**src/rtl/apb_intercon_rr_if.sv**
```systemverilog
// apb_intercon_rr_if: core-side and slave-side APB3 buses of the round-robin interconnect
interface apb_intercon_rr_if #(
    parameter int BUS_WIDTH    = 16,
    parameter int DATA_WIDTH   = 16,
    parameter int MASTER_PORTS = 4,
    parameter int SLAVE_PORTS  = 8
);
    logic [MASTER_PORTS*BUS_WIDTH-1:0]  S_PADDR;
    logic [MASTER_PORTS-1:0]            S_PWRITE;
    logic [MASTER_PORTS-1:0]            S_PSELx;
    logic [MASTER_PORTS-1:0]            S_PENABLE;
    logic [MASTER_PORTS*DATA_WIDTH-1:0] S_PWDATA;
    logic [MASTER_PORTS*DATA_WIDTH-1:0] S_PRDATA;
    logic [MASTER_PORTS-1:0]            S_PREADY;
    logic [MASTER_PORTS-1:0]            S_PSLVERR;
    logic [BUS_WIDTH-1:0]               M_PADDR;
    logic                               M_PWRITE;
    logic [SLAVE_PORTS-1:0]             M_PSELx;
    logic                               M_PENABLE;
    logic [DATA_WIDTH-1:0]              M_PWDATA;
    logic [SLAVE_PORTS*DATA_WIDTH-1:0]  M_PRDATA;
    logic [SLAVE_PORTS-1:0]             M_PREADY;
    logic [SLAVE_PORTS-1:0]             M_PSLVERR;

    // master: the interconnect itself; slave: the cores and peripherals around it
    modport master (
        input  S_PADDR, S_PWRITE, S_PSELx, S_PENABLE, S_PWDATA, M_PRDATA, M_PREADY, M_PSLVERR,
        output S_PRDATA, S_PREADY, S_PSLVERR, M_PADDR, M_PWRITE, M_PSELx, M_PENABLE, M_PWDATA
    );
    modport slave (
        output S_PADDR, S_PWRITE, S_PSELx, S_PENABLE, S_PWDATA, M_PRDATA, M_PREADY, M_PSLVERR,
        input  S_PRDATA, S_PREADY, S_PSLVERR, M_PADDR, M_PWRITE, M_PSELx, M_PENABLE, M_PWDATA
    );
endinterface

```
**src/rtl/apb_intercon_rr.sv**
```systemverilog
// apb_intercon_rr: N-master to M-slave APB3 interconnect with round-robin arbitration,
// base/mask address decode, and decode-miss / timeout error responses.
module apb_intercon_rr #(
    parameter int BUS_WIDTH      = 16,
    parameter int DATA_WIDTH     = 16,
    parameter int MASTER_PORTS   = 4,
    parameter int SLAVE_PORTS    = 8,
    parameter logic [SLAVE_PORTS*BUS_WIDTH-1:0] SLAVE_BASE = '0,
    parameter logic [SLAVE_PORTS*BUS_WIDTH-1:0] SLAVE_MASK = '0,
    parameter int TIMEOUT_CYCLES = 255
) (
    input  logic clk,
    input  logic reset,
    apb_intercon_rr_if.master bus,
    output logic busy,
    output logic [(MASTER_PORTS > 1 ? $clog2(MASTER_PORTS) : 1)-1:0] grant_idx
);
    localparam int GW = MASTER_PORTS > 1 ? $clog2(MASTER_PORTS) : 1;
    localparam logic [31:0] TO = TIMEOUT_CYCLES;

    typedef enum logic [1:0] {IDLE, SETUP, ACCESS, RESP} state_t;
    state_t state;

    logic [GW-1:0]                      ptr, gnt_n;
    logic                               found;
    logic [BUS_WIDTH-1:0]               addr_n;
    logic [SLAVE_PORTS-1:0]             dec;
    logic [31:0]                        cnt;
    logic                               acc_rdy, timeout, r_err;
    logic [DATA_WIDTH-1:0]              sdata, r_data;
    logic [MASTER_PORTS-1:0]            rdy_v, err_v;
    logic [MASTER_PORTS*DATA_WIDTH-1:0] rdat_v;

    // first requester at or after the pointer, wrapping
    always_comb begin
        gnt_n = ptr;
        found = 1'b0;
        for (int i = 0; i < MASTER_PORTS; i++) begin
            if (!found && bus.S_PSELx[(int'(ptr) + i) % MASTER_PORTS]) begin
                gnt_n = GW'((int'(ptr) + i) % MASTER_PORTS);
                found = 1'b1;
            end
        end
    end

    // descending scan so the lowest matching slave index wins
    always_comb begin
        addr_n = bus.S_PADDR[gnt_n*BUS_WIDTH +: BUS_WIDTH];
        dec = '0;
        for (int i = SLAVE_PORTS - 1; i >= 0; i--) begin
            if ((addr_n & SLAVE_MASK[i*BUS_WIDTH +: BUS_WIDTH]) == SLAVE_BASE[i*BUS_WIDTH +: BUS_WIDTH])
                dec = SLAVE_PORTS'(1) << i;
        end
    end

    always_comb begin
        sdata = '0;
        for (int i = 0; i < SLAVE_PORTS; i++)
            sdata = sdata | (bus.M_PRDATA[i*DATA_WIDTH +: DATA_WIDTH] & {DATA_WIDTH{bus.M_PSELx[i]}});
        acc_rdy = |(bus.M_PSELx & bus.M_PREADY);
        timeout = (TO != 0) && (cnt + 32'd1 == TO);
        // anything other than a real slave completion is an error with zero data
        r_data  = acc_rdy ? sdata : '0;
        r_err   = acc_rdy ? |(bus.M_PSELx & bus.M_PSLVERR) : 1'b1;
        for (int m = 0; m < MASTER_PORTS; m++) begin
            rdy_v[m] = grant_idx == GW'(m);
            err_v[m] = rdy_v[m] & r_err;
            rdat_v[m*DATA_WIDTH +: DATA_WIDTH] = rdy_v[m] ? r_data : '0;
        end
    end

    always_ff @(posedge clk or posedge reset) begin
        if (reset) begin
            state         <= IDLE;
            ptr           <= '0;
            grant_idx     <= '0;
            cnt           <= '0;
            busy          <= 1'b0;
            bus.M_PADDR   <= '0;
            bus.M_PWRITE  <= 1'b0;
            bus.M_PWDATA  <= '0;
            bus.M_PSELx   <= '0;
            bus.M_PENABLE <= 1'b0;
            bus.S_PREADY  <= '0;
            bus.S_PRDATA  <= '0;
            bus.S_PSLVERR <= '0;
        end else begin
            case (state)
                IDLE: if (found) begin
                    state        <= SETUP;
                    busy         <= 1'b1;
                    grant_idx    <= gnt_n;
                    ptr          <= (gnt_n == GW'(MASTER_PORTS - 1)) ? '0 : gnt_n + 1'b1;
                    bus.M_PADDR  <= addr_n;
                    bus.M_PWRITE <= bus.S_PWRITE[gnt_n];
                    bus.M_PWDATA <= bus.S_PWDATA[gnt_n*DATA_WIDTH +: DATA_WIDTH];
                    bus.M_PSELx  <= dec;
                end
                SETUP: begin
                    state         <= |bus.M_PSELx ? ACCESS : RESP;
                    bus.M_PENABLE <= |bus.M_PSELx;
                    bus.S_PREADY  <= |bus.M_PSELx ? '0 : rdy_v;
                    bus.S_PRDATA  <= |bus.M_PSELx ? '0 : rdat_v;
                    bus.S_PSLVERR <= |bus.M_PSELx ? '0 : err_v;
                end
                ACCESS: begin
                    cnt <= cnt + 32'd1;
                    if (acc_rdy || timeout) begin
                        state         <= RESP;
                        bus.M_PSELx   <= '0;
                        bus.M_PENABLE <= 1'b0;
                        bus.S_PREADY  <= rdy_v;
                        bus.S_PRDATA  <= rdat_v;
                        bus.S_PSLVERR <= err_v;
                    end
                end
                default: begin
                    state         <= IDLE;
                    busy          <= 1'b0;
                    cnt           <= '0;
                    bus.S_PREADY  <= '0;
                    bus.S_PRDATA  <= '0;
                    bus.S_PSLVERR <= '0;
                end
            endcase
        end
    end

    a_penable_needs_psel: assert property (@(posedge clk) disable iff (reset)
        (bus.S_PENABLE & ~bus.S_PSELx) == '0);
endmodule

```
**src/flat_wrapper.sv**
```systemverilog
// flat-port wrapper written by rule: the top's interface ports become plain ports
module apb_intercon_rr_flat 
#(
    parameter int BUS_WIDTH      = 16,
    parameter int DATA_WIDTH     = 16,
    parameter int MASTER_PORTS   = 4,
    parameter int SLAVE_PORTS    = 8,
    parameter logic [SLAVE_PORTS*BUS_WIDTH-1:0] SLAVE_BASE = '0,
    parameter logic [SLAVE_PORTS*BUS_WIDTH-1:0] SLAVE_MASK = '0,
    parameter int TIMEOUT_CYCLES = 255
)
  (clk, reset, busy, grant_idx, bus_S_PADDR, bus_S_PWRITE, bus_S_PSELx, bus_S_PENABLE, bus_S_PWDATA, bus_M_PRDATA, bus_M_PREADY, bus_M_PSLVERR, bus_S_PRDATA, bus_S_PREADY, bus_S_PSLVERR, bus_M_PADDR, bus_M_PWRITE, bus_M_PSELx, bus_M_PENABLE, bus_M_PWDATA);
  apb_intercon_rr_if #(.BUS_WIDTH(BUS_WIDTH), .DATA_WIDTH(DATA_WIDTH), .MASTER_PORTS(MASTER_PORTS), .SLAVE_PORTS(SLAVE_PORTS)) bus_i ();
  input  logic clk;
  input  logic reset;
  output logic busy;
  output logic [(MASTER_PORTS > 1 ? $clog2(MASTER_PORTS) : 1)-1:0] grant_idx;
  input wire logic [$bits(bus_i.S_PADDR)-1:0] bus_S_PADDR;
  input wire logic [$bits(bus_i.S_PWRITE)-1:0] bus_S_PWRITE;
  input wire logic [$bits(bus_i.S_PSELx)-1:0] bus_S_PSELx;
  input wire logic [$bits(bus_i.S_PENABLE)-1:0] bus_S_PENABLE;
  input wire logic [$bits(bus_i.S_PWDATA)-1:0] bus_S_PWDATA;
  input wire logic [$bits(bus_i.M_PRDATA)-1:0] bus_M_PRDATA;
  input wire logic [$bits(bus_i.M_PREADY)-1:0] bus_M_PREADY;
  input wire logic [$bits(bus_i.M_PSLVERR)-1:0] bus_M_PSLVERR;
  output wire logic [$bits(bus_i.S_PRDATA)-1:0] bus_S_PRDATA;
  output wire logic [$bits(bus_i.S_PREADY)-1:0] bus_S_PREADY;
  output wire logic [$bits(bus_i.S_PSLVERR)-1:0] bus_S_PSLVERR;
  output wire logic [$bits(bus_i.M_PADDR)-1:0] bus_M_PADDR;
  output wire logic [$bits(bus_i.M_PWRITE)-1:0] bus_M_PWRITE;
  output wire logic [$bits(bus_i.M_PSELx)-1:0] bus_M_PSELx;
  output wire logic [$bits(bus_i.M_PENABLE)-1:0] bus_M_PENABLE;
  output wire logic [$bits(bus_i.M_PWDATA)-1:0] bus_M_PWDATA;
  assign bus_i.S_PADDR = bus_S_PADDR;
  assign bus_i.S_PWRITE = bus_S_PWRITE;
  assign bus_i.S_PSELx = bus_S_PSELx;
  assign bus_i.S_PENABLE = bus_S_PENABLE;
  assign bus_i.S_PWDATA = bus_S_PWDATA;
  assign bus_i.M_PRDATA = bus_M_PRDATA;
  assign bus_i.M_PREADY = bus_M_PREADY;
  assign bus_i.M_PSLVERR = bus_M_PSLVERR;
  assign bus_S_PRDATA = bus_i.S_PRDATA;
  assign bus_S_PREADY = bus_i.S_PREADY;
  assign bus_S_PSLVERR = bus_i.S_PSLVERR;
  assign bus_M_PADDR = bus_i.M_PADDR;
  assign bus_M_PWRITE = bus_i.M_PWRITE;
  assign bus_M_PSELx = bus_i.M_PSELx;
  assign bus_M_PENABLE = bus_i.M_PENABLE;
  assign bus_M_PWDATA = bus_i.M_PWDATA;
  apb_intercon_rr #(.BUS_WIDTH(BUS_WIDTH), .DATA_WIDTH(DATA_WIDTH), .MASTER_PORTS(MASTER_PORTS), .SLAVE_PORTS(SLAVE_PORTS), .SLAVE_BASE(SLAVE_BASE), .SLAVE_MASK(SLAVE_MASK), .TIMEOUT_CYCLES(TIMEOUT_CYCLES)) u_core (.clk(clk), .reset(reset), .bus(bus_i), .busy(busy), .grant_idx(grant_idx));
endmodule
```
**config.mk**
```make
export PLATFORM = asap7
export DESIGN_NAME = apb_intercon_rr_flat
export DESIGN_NICKNAME = d
export VERILOG_FILES = /design/src/rtl/apb_intercon_rr_if.sv /design/src/rtl/apb_intercon_rr.sv /design/src/flat_wrapper.sv
export SDC_FILE = /design/constraint.sdc
export NUM_CORES = 1
export LEC_CHECK = 0
export ABC_AREA = 1
export BUFFER_PORTS_ARGS = -buffer_cell BUFx2_ASAP7_75t_R
export CORE_UTILIZATION = 55
export CORNER = BC
export CTS_BUF_LIST = BUFx8_ASAP7_75t_R
export DETAILED_ROUTE_END_ITERATION = 10
export GPL_ROUTABILITY_DRIVEN = 0
export MAX_ROUTING_LAYER = M5
export PLACE_DENSITY = 0.86
export SYNTH_ARGS = -nofsm -noshare
export SYNTH_HDL_FRONTEND = slang
export SYNTH_SLANG_ARGS = --single-unit
```
**constraint.sdc**
```tcl
# times in ps, capacitances in fF
create_clock -name clk -period 705 [get_ports clk]
set_clock_uncertainty 15 [all_clocks]
set_input_delay 35.25 -clock clk [delete_from_list [all_inputs] [get_ports clk]]
set_output_delay 35.25 -clock clk [all_outputs]
set_load 1 [all_outputs]
```
; ---- Word-level counts from Yosys, hierarchy flattened
; Index checks and enable logic that the tools add are counted.
[classes]
addsub = 5
magnitude_cmp = 5
eq_ne = 9
shifts = 2
mux = 48
bitwise_logic = 26
n_reduce_logical = 25
[op_table]
columns = cell, n
row1 = 64-bit case mux with 3 select lines, 1
row2 = 16-bit AND, 8
row3 = 64-bit two-way mux, 2
row4 = 64-bit by 7-bit variable part select with 16-bit output, 2
row5 = 16-bit OR, 7
row6 = 16-bit two-way mux, 5
row7 = 32-bit case mux with 2 select lines, 1
row8 = "32-bit by 1-bit adder with 32-bit output, second input constant", 1
row9 = "32-bit by 8-bit == test with 1-bit output, second input constant", 1
row10 = 4-bit case mux with 3 select lines, 2
row11 = 8-bit OR reduction, 3
row12 = 8-bit AND, 2
row13 = 1-bit two-way mux, 16
row14 = 4-bit two-way mux, 4
row15 = 8-bit two-way mux, 2
row16 = 8-bit case mux with 2 select lines, 1
row17 = "3-bit by 4-bit < comparator with 1-bit output, second input constant", 3
row18 = 2-bit two-way mux, 6
row19 = 1-bit binary-select mux with 2-bit select, 5
row20 = 2-bit AND reduction, 5
row21 = 2-bit OR reduction, 5
row22 = "2-bit == test, second input constant", 4
row23 = "2-bit by 3-bit < comparator with 1-bit output, second input constant", 2
row24 = 2-bit case mux with 3 select lines, 1
row25 = other kinds (14), 31
[totals]
register_bits = 153
in_bits = 286
elab_cells = 133

; ---- Longest topological paths before layout
; Gate-level depths: netlist of the first run.
[logic_depth]
depth_word = 16
depth_mapped = 17

; ---- Worst setup path before layout of the first run
; Ideal clock, no wire load.
[synth_timing]
path_type = reg2reg
startpoint = reg u_core.cnt[0]
endpoint = reg, netlist name u_core.bus.S_PRDATA[0]
setup_ps = 15.3
arrival_time_ps = 309.9
required_ps = 674.7
path_slack_ps = 364.9
stages_incl_launch_ff = 17
n_path_buf = 2
path_cell_list = DFFASRHQNx1 -> NOR2x2 -> NAND2x1 -> NOR2x1 -> NAND2x2 -> INVx2 -> NOR2x1 -> NOR2x1 -> NAND2x1 -> NOR2x1 -> NAND2x1 -> NOR2x1 -> AOI21x1 -> NOR2x2 -> BUFx6f -> BUFx6f -> OAI21x1
[synth_between]
elab_chain_len = 5
[synth_lines]
columns = element, line
row1 = start: declaration, apb_intercon_rr.sv:28  ; logic [31:0] cnt;
row2 = start signal: assignment, apb_intercon_rr.sv:107  ; cnt <= cnt + 32'd1;
row3 = 32-bit by 1-bit adder with 32-bit output, apb_intercon_rr.sv:61  ; timeout = (TO != 0) && (cnt + 32'd1 == TO);
row4 = 32-bit by 8-bit == test with 1-bit output, apb_intercon_rr.sv:61
row5 = 1-bit logical OR, apb_intercon_rr.sv:108  ; if (acc_rdy || timeout) begin
row6 = 2-bit by 1-bit != test with 1-bit output (no source line), -
row7 = 2-bit AND reduction (no source line), -
; No other way between the ends.
; A chain may end at the register's enable or synchronous reset.

; ---- Final worst setup path of the first run
[layout_timing]
startpoint = reg u_core.ptr[0]
endpoint = reg, netlist name u_core.bus.M_PADDR[10]
[layout_between]
elab_chain_len = 13
[layout_lines]
columns = element, line
row1 = start: declaration, apb_intercon_rr.sv:24  ; logic [GW-1:0] ptr, gnt_n;
row2 = start signal: assignment, apb_intercon_rr.sv:93  ; ptr <= (gnt_n == GW'(MASTER_PORTS - 1)) ? '0 : gnt_n + 1'b1;
row3 = 2-bit by 1-bit adder with 2-bit output / 1-bit binary-select mux with 2-bit select (equally long branches), "apb_intercon_rr.sv:39, apb_intercon_rr.sv:40"
row4 = 1-bit binary-select mux with 2-bit select / 1-bit two-way mux (equally long branches), apb_intercon_rr.sv:39  ; if (!found && bus.S_PSELx[(int'(ptr) + i) % MASTER_PORTS]) begin
row5 = 1-bit two-way mux (not written as such), apb_intercon_rr.sv:39
row6 = 1-bit two-way mux (not written as such) / 1-bit logical NOT (equally long branches), apb_intercon_rr.sv:39
row7 = 1-bit logical AND, apb_intercon_rr.sv:39
row8 = 1-bit two-way mux, apb_intercon_rr.sv:39
row9 = 1-bit logical NOT, apb_intercon_rr.sv:39
row10 = 1-bit logical AND, apb_intercon_rr.sv:39
row11 = 1-bit two-way mux, apb_intercon_rr.sv:39
row12 = 1-bit logical NOT, apb_intercon_rr.sv:39
row13 = 1-bit logical AND, apb_intercon_rr.sv:39
row14 = 2-bit two-way mux / 1-bit two-way mux (equally long branches), apb_intercon_rr.sv:39
row15 = 64-bit by 7-bit variable part select with 16-bit output / 2-bit AND reduction (equally long branches), -
; Parallel ways exist; a longest one is shown, timed or not. The select of a mux whose other input is x is not followed.

==> key figures, run 1 <==
Yosys
  – Cell types occupying the most area after synthesis: DFFASRHQNx1 37%, OAI21x1 11%, NAND2x1 10%, AOI21x1 9.0%, NOR2x1 8.7%
  – Post-synthesis cell type count: 33
  – Cell Area, Synth: ~150 sq um
  – Post-Synthesis Cells: about 1200
  – Top cell type's share of synthesized area: 0.369
  – Yosys warnings: 1
  – Most frequent cell after synthesis: NAND2x1
  – Seq/Total Area, Yosys: 0.369
  – Top cells by count, synth: 174 x NAND2x1, 168 x INVx1, 150 x NOR2x1, 148 x OAI21x1, 146 x DFFASRHQNx1
  – Async set-reset flop share out of synthesis: 1.00
  – Syn_area_per_cell: 0.127 sq um
  – #FFs+latches synth: 146
  – Most used flip-flop cell after synthesis: DFFASRHQNx1
  – Post-synth top area cell: DFFASRHQNx1

Worst hold path
  – Worst hold path class: in2reg

Setup path
  – CP required: between 700 and 800 ps
  – Worst EP arrival: 523 ps
  – Crit. End Element: flip-flop
  – Worst path depth: 14
  – CP max stage cell: NAND2x2
  – Worst Setup Path Type: reg2reg
  – Crit path largest cell delay: between 80 and 90 ps
  – Crit path from: u_core.ptr[0]
  – Reg2reg end: u_core.bus.M_PADDR[10]
  – Critical Path, Cell by Cell: INVx1, AOI21x1, NAND2x1, NAND2x1, NOR2x1, INVx1, OAI21x1, NAND2x2, NAND2x1, INVx1, OAI21x1, BUFx2, OAI21x1, BUFx2
  – Crit path buf inv count: 5
  – Crit path max fanout: 51
  – Setup crit start kind: flip-flop
  – Slack of the worst reg-to-reg path: a little over 200 ps
  – Crit Reg-Reg Startpoint: u_core.ptr[0]
  – CP top delay family: buffers and inverters
  – FF-to-FF path depth: 14
  – Crit path to: u_core.bus.M_PADDR[10]

Clocking
  – Clk pin slew, worst setup/hold paths: between 15 and 20 ps
  – CTS tree: done
  – H-tree Lvls: 4
  – CTS Buffer Depth: 2
  – Clock net sink count: between 100 and 150
  – Worst-skew pair later-pin latency: approximately 50 ps
  – Clock root cell: BUFx8
  – Post-CTS setup repair buffer count: 0
  – Clock buffer count from CTS: 17

Timing
  – Final period util: 0.713
  – Final setup TNS: 0 ps
  – Post-route minimum period: 503 ps
  – Achievable clock frequency: 1990 MHz
  – Worst slew pin tran: 273 ps
  – Post-route setup slack: about 200 ps
  – Rel. slew slack: 0.148
  – Final Setup Violations: 0
  – RSZ-0062 raised after global routing: false
  – Count of pins over their slew limit: 0
  – Hold WS: 3.18 ps
  – Final Hold Viols: 0

Global routing
  – First-pass GRT wire length: roughly 5900 um
  – Largest net degree at the start of global routing: 95
  – GRT Total Usage: 0.172
  – Number of global-route vias before repair: ~11000
  – Remaining Overflow, GRT: 0

Job
  – Max-cap violation count: 0

Pwr
  – Sw Share: 0.519
  – Part of the power in the clock network: 0.126
  – Net Sw Power: between 1 and 1.5 mW
  – Cell Int Power: 1.12 mW
  – Max VDD drop: 8900 uV
  – Seq pwr share: 0.170
  – PwrDens: around 12000 nW/um^2
  – Leakage power figure: around 90 nW
  – Comb power frac: 0.704

Routing
  – Routed Antenna Nets: 0
  – DRT iter0 DRCs: between 200 and 300
  – Final WL: about 3800 um
  – DRC: 0
  – DR WL/cell: between 2 and 2.5 um
  – Via count: between 10000 and 15000
  – Via density: roughly 6.8
  – Pre-antenna DRT Iters: 6

Final layout
  – # diodes: 0
  – Final Cell Area: 190 sq um
  – Syn-to-layout area delta: 26.6%
  – Multi-input gate area: ~81 sq um
  – Register area: about 55 sq um
  – Fill count: between 1000 and 1500
  – Fraction of layout cells with a size suffix above 1: 0.276
  – Fin nets: approximately 2000

Die
  – Ports: just over 400
  – Cell row count: 60
  – Starting Density: 0.563
  – Die width: about 19 um
  – Die height: ~19 um
  – CORE AREA: around 270 sq um
  – DIE AREA: 343 sq um

Placed design
  – Post-DP Area: 174 sq um
  – IO buf count: about 270
  – HPWL Detailed: approximately 2700 um
  – Worst slack at placement: between 200 and 250 ps

Outcome
  – Status: finished clean
-- stage by stage --
stage               cells  power, mW   util
floorplan            1334       1.64      -
global placement     1649       1.81  0.654
detailed placement   1649       1.83  0.654
CTS                  1795       2.29  0.710
global route         1799       2.40  0.712
finish               1799       2.33  0.712
-- cell families after synthesis --
| group | synth area share |
|---|---|
| AND/OR/NAND/NOR | 0.271 |
| XOR/XNOR | 0.00748 |
| AO/OA/AOI/OAI | 0.263 |
| buffers and inverters | 0.0894 |
| other | 0.000583 |
| flip-flops | 0.369 |
-- worst min path at each step --
stage,depth (start not counted),from,endpoint
global placement,1,u_core.bus.S_PRDATA[60],u_core.bus.S_PRDATA[60]
detailed placement,1,u_core.bus.S_PRDATA[44],u_core.bus.S_PRDATA[44]
CTS,4,bus_M_PRDATA[5],u_core.bus.S_PRDATA[53]
global route,4,bus_M_PRDATA[5],u_core.bus.S_PRDATA[21]
floorplan,1,u_core.bus.S_PRDATA[12],u_core.bus.S_PRDATA[12]
finish,4,bus_M_PRDATA[5],u_core.bus.S_PRDATA[37]
-- cells in the final DEF (no fill, tap or decap), types with 2 or more instances in the layout --
cell type       n
DFFASRHQNx1   146
BUFx6f          2
INVx2           3
NAND2x1       171
INVx5           3
BUFx2         381
NAND2x2         7
TIEHIx1       146
OAI21x1       148
AOI211x1        2
OR2x2           2
NAND3x1        18
AO21x1         42
NOR3x1          5
AOI21x1       116
NOR2x1        150
AO22x1         11
AO32x1          6
NOR2x2          5
TIELOx1         7
AND4x1          8
BUFx8          17
AND2x2         14
AND3x1         58
INVx4           2
CKINVDCx6p67    4
OAI22x1        13
XOR2x2          6
BUFx3           5
INVx1         167
CKINVDCx8       4
-- power groups by stage --
stage | Clock, mW | Sequential [mW] | Combinational (mW)
after detailed placement | 0 | 0.401 | 1.42
after global routing | 0.303 | 0.400 | 1.70
after CTS | 0.294 | 0.396 | 1.60
final | 0.293 | 0.396 | 1.64
after floorplan | 0 | 0.380 | 1.26
after global placement | 0 | 0.400 | 1.41
-- sequential cells by signal, summed over array words and instances, names as in the netlist --
register / cells
u_core.bus.S_PREADY: 4
u_core.cnt: 32
u_core.bus.M_PADDR: 16
u_core.bus.M_PSELx: 1
u_core.bus.S_PSLVERR: 4
u_core.bus.M_PWRITE: 1
u_core.busy: 1
u_core.ptr: 2
u_core.bus.S_PRDATA: 64
u_core.bus.M_PWDATA: 16
u_core.grant_idx: 2
u_core.state: 2
u_core.bus.M_PENABLE: 1
-- worst reg2reg max path: cells and delay by family (launching register included) --
family,cells,stage delay [ps]
AOI/OAI and AO/OA,4,71
buffers and inverters,5,164
DFF,1,71
and+or+nand+nor,5,167
-- final cells by class --
cell class | instances | share of cell area
Timing Repair Buffer | 389 | 0.152
Multi-Input combinational cell | 788 | 0.429
Sequential cell | 146 | 0.291
Tap cell | 120 | 0.0184
Tie cell | 153 | 0.0352
Clock buffer | 17 | 0.0156
Inverter | 171 | 0.0397
Clock inverter | 15 | 0.0195
-- what timing repair did --
item | 4_1_cts | 5_1_grt
hold buffers | 114 | 2
resized for setup | 0 | 0
hold endpoints to repair | 33 | 23
-- metal layers --
| metal | track usage | vias to the layer above | routed length (um) |
|---|---|---|---|
| M4 | 0.0601 | 121 | 646 |
| M5 | 0.0238 | 0 | 85 |
| M7 | - | - | 0 |
| M1 | - | 4606 | - |
| M3 | 0.260 | 1057 | 1790 |
| M2 | 0.306 | 6524 | 1220 |
| M6 | - | 0 | 0 |
Power figures use the tool's default switching activity.
==> run 2, diff against run 1 <==
--- a/config.mk
+++ b/config.mk
@@ -7,13 +7,13 @@
 export LEC_CHECK = 0
 export ABC_AREA = 1
 export BUFFER_PORTS_ARGS = -buffer_cell BUFx2_ASAP7_75t_R
-export CORE_UTILIZATION = 55
+export CORE_UTILIZATION = 48
 export CORNER = BC
 export CTS_BUF_LIST = BUFx8_ASAP7_75t_R
 export DETAILED_ROUTE_END_ITERATION = 10
 export GPL_ROUTABILITY_DRIVEN = 0
 export MAX_ROUTING_LAYER = M5
-export PLACE_DENSITY = 0.86
+export PLACE_DENSITY = 0.8
 export SYNTH_ARGS = -nofsm -noshare
 export SYNTH_HDL_FRONTEND = slang
 export SYNTH_SLANG_ARGS = --single-unit
==> constraint.sdc (replaced) <==
# times in ps, capacitances in fF
create_clock -name clk -period 410 [get_ports clk]
set_clock_uncertainty 15 [all_clocks]
set_input_delay 20.5 -clock clk [delete_from_list [all_inputs] [get_ports clk]]
set_output_delay 20.5 -clock clk [all_outputs]
set_load 1 [all_outputs]
==> run 2 against run 1 <==
Net effect: routed wire length grew 5.0%; highest routed layer unchanged; count of clock-buffer cells in the layout grew 1; largest cell class unchanged; sequential share of layout area shrank 1.5 points; critical path depth grew 1; non-clock buffer count grew 133; via count grew 4.9%; register-to-register slack lost 190 ps; design area grew 5.6%; worst setup slack lost 190 ps.
==> key figures, run 2 (same netlist as run 1, synthesis figures left out) <==
Die
  – DIE AREA: 388 sq um
  – Die height: between 15 and 20 um
  – Cell row count: 65
  – Die width: 19.7 um
  – CORE AREA: around 310 sq um
  – Ports: about 400
  – Starting Density: 0.485

Setup path
  – Crit path from: u_core.ptr[0]
  – Worst EP arrival: about 420 ps
  – CP required: about 430 ps
  – Crit path max fanout: 35
  – Crit Reg-Reg Startpoint: u_core.ptr[0]
  – FF-to-FF path depth: 15
  – Slack of the worst reg-to-reg path: 10 ps
  – Setup crit start kind: flip-flop
  – Worst Setup Path Type: reg2reg
  – Crit. End Element: flip-flop
  – Reg2reg end: u_core.bus.M_PADDR[9]

Timing
  – RSZ-0062 raised after global routing: false
  – Worst slew pin tran: around 230 ps
  – Final Hold Viols: 0
  – Final setup TNS: 0 ps
  – Hold WS: ~2.2 ps
  – Rel. slew slack: 0.279
  – Achievable clock frequency: 2500 MHz
  – Post-route setup slack: approximately 10 ps
  – Post-route minimum period: 400 ps
  – Final Setup Violations: 0
  – Count of pins over their slew limit: 0
  – Final period util: 0.975

Outcome
  – Status: finished clean

Global routing
  – Number of global-route vias before repair: 12339
  – First-pass GRT wire length: 6160 um
  – GRT Total Usage: 0.161
  – Remaining Overflow, GRT: 0
  – Largest net degree at the start of global routing: 83

Worst hold path
  – Worst Hold Path EP: u_core.bus.M_PADDR[0]
  – Worst hold path class: in2reg
  – Hold_sp: bus_S_PADDR[32]
  – Hold path depth: 6

Placed design
  – Worst slack at placement: 39.0 ps
  – Cells after DPL: ~1700
  – Post-DP Area: between 150 and 200 sq um
  – IO buf count: between 200 and 300
  – HPWL Detailed: approximately 2700 um

Pwr
  – Max VDD drop: about 13000 uV
  – Design Power: approximately 4.3 mW
  – Leakage power figure: a little under 100 nW
  – PwrDens: ~21000 nW/um^2

Final layout
  – Syn-to-layout area delta: 33.7%
  – Fin util: 0.648
  – Largest register FFs: between 60 and 70
  – # diodes: 0
  – Final Cell Area: between 200 and 250 sq um
  – Most common cell after layout, fill and taps aside: BUFx2
  – Fill count: 1538
  – Commonest non-fill, non-tap cells in the layout: 491 x BUFx2, 171 x NAND2x1, 166 x INVx1
  – Final Non-Filler Cells: between 1500 and 2000
  – Fin nets: between 2000 and 2500
  – Fraction of layout cells with a size suffix above 1: 0.330
  – Biggest regs: u_core.bus.S_PRDATA x64, u_core.cnt x32
  – Most flop-heavy register: u_core.bus.S_PRDATA

Job
  – Max-cap violation count: 0

Routing
  – Routed length on M2: around 1300 um
  – Via density: around 6.6
  – DR WL M3: ~2000 um
  – Final WL: between 3000 and 4000 um
  – DRT iter0 DRCs: 177
  – DR WL/cell: ~2.0 um
  – Via count: roughly 13000
  – M4 Routed Length: roughly 530 um
  – Routed Antenna Nets: 0
  – Pre-antenna DRT Iters: 4
  – DRC: 0

Clocking
  – Clock root cell: BUFx8
  – CTS tree: done
  – Clock buffer count from CTS: 17
  – CTS Buffer Depth: 2
  – H-tree Lvls: 4
  – Clk pin slew, worst setup/hold paths: ~16 ps
  – Clock net sink count: 146
  – Worst-skew pair later-pin latency: 50 ps
run 2: power breakdown:
group          switching, mW  internal (mW)  leakage (nW)
logic                   1.82           1.32          78.9
registers             0.0946          0.576          15.4
clock network          0.258          0.230          4.08
total                   2.18           2.12          98.4
run 2: worst max-delay path by stage:
| stage | endpoint | depth (start not counted) | slack (ps) |
|---|---|---|---|
| 3_5_place_dp | u_core.bus.S_PRDATA[49] | 15 | 39 |
| 3_3_place_gp | u_core.bus.S_PRDATA[3] | 15 | 42 |
| 6_report | u_core.bus.M_PADDR[9] | 15 | 10 |
| 2_1_floorplan | u_core.bus.S_PRDATA[0] | 16 | 70 |
| 5_1_grt | u_core.bus.M_PADDR[9] | 16 | 2 |
| 4_1_cts | u_core.bus.M_PADDR[11] | 16 | 12 |
run 2: what timing repair did:
item	CTS	global route
setup buffers	0	7
gates resized for setup	0	1
setup endpoints to repair	0	18
endpoints found under the hold margin	101	1
hold buffers	225	1
run 2: layer usage:
| metal | share of wire | global-route usage | vias to the layer above |
|---|---|---|---|
| M1 | - | - | 4875 |
| M2 | 0.34 | 0.269 | 6867 |
| M3 | 0.49 | 0.253 | 1020 |
| M4 | 0.13 | 0.0485 | 147 |
| M5 | 0.035 | 0.0320 | 0 |
| M6 | 0 | - | 0 |
| M7 | 0 | - | - |
run 2: worst max-delay path, cell delays in order, from the launching register on:
cell	delay [ps]
DFFASRHQNx1	61
BUFx3	24
XNOR2x2	29
INVx1	10
NAND2x1	11
NAND2x1	20
NOR2x1	19
NAND2x1	13
NAND2x1	11
AND2x2	18
OAI21x1	14
BUFx3	41
OAI21x1	20
BUFx2	20
AOI21x1	8
BUFx2	15
run 2: final cells by class:
class                      count  area [sq um]  area share
clock buffer                  18          3.15      0.0157
timing repair buffer         522          39.1       0.195
sequential                   146          55.3       0.276
multi-input combinational    789          81.6       0.407
inverter                     171          7.57      0.0377
tap                          130          3.79      0.0189
clock inverter                14          3.48      0.0174
tie                          153          6.69      0.0333
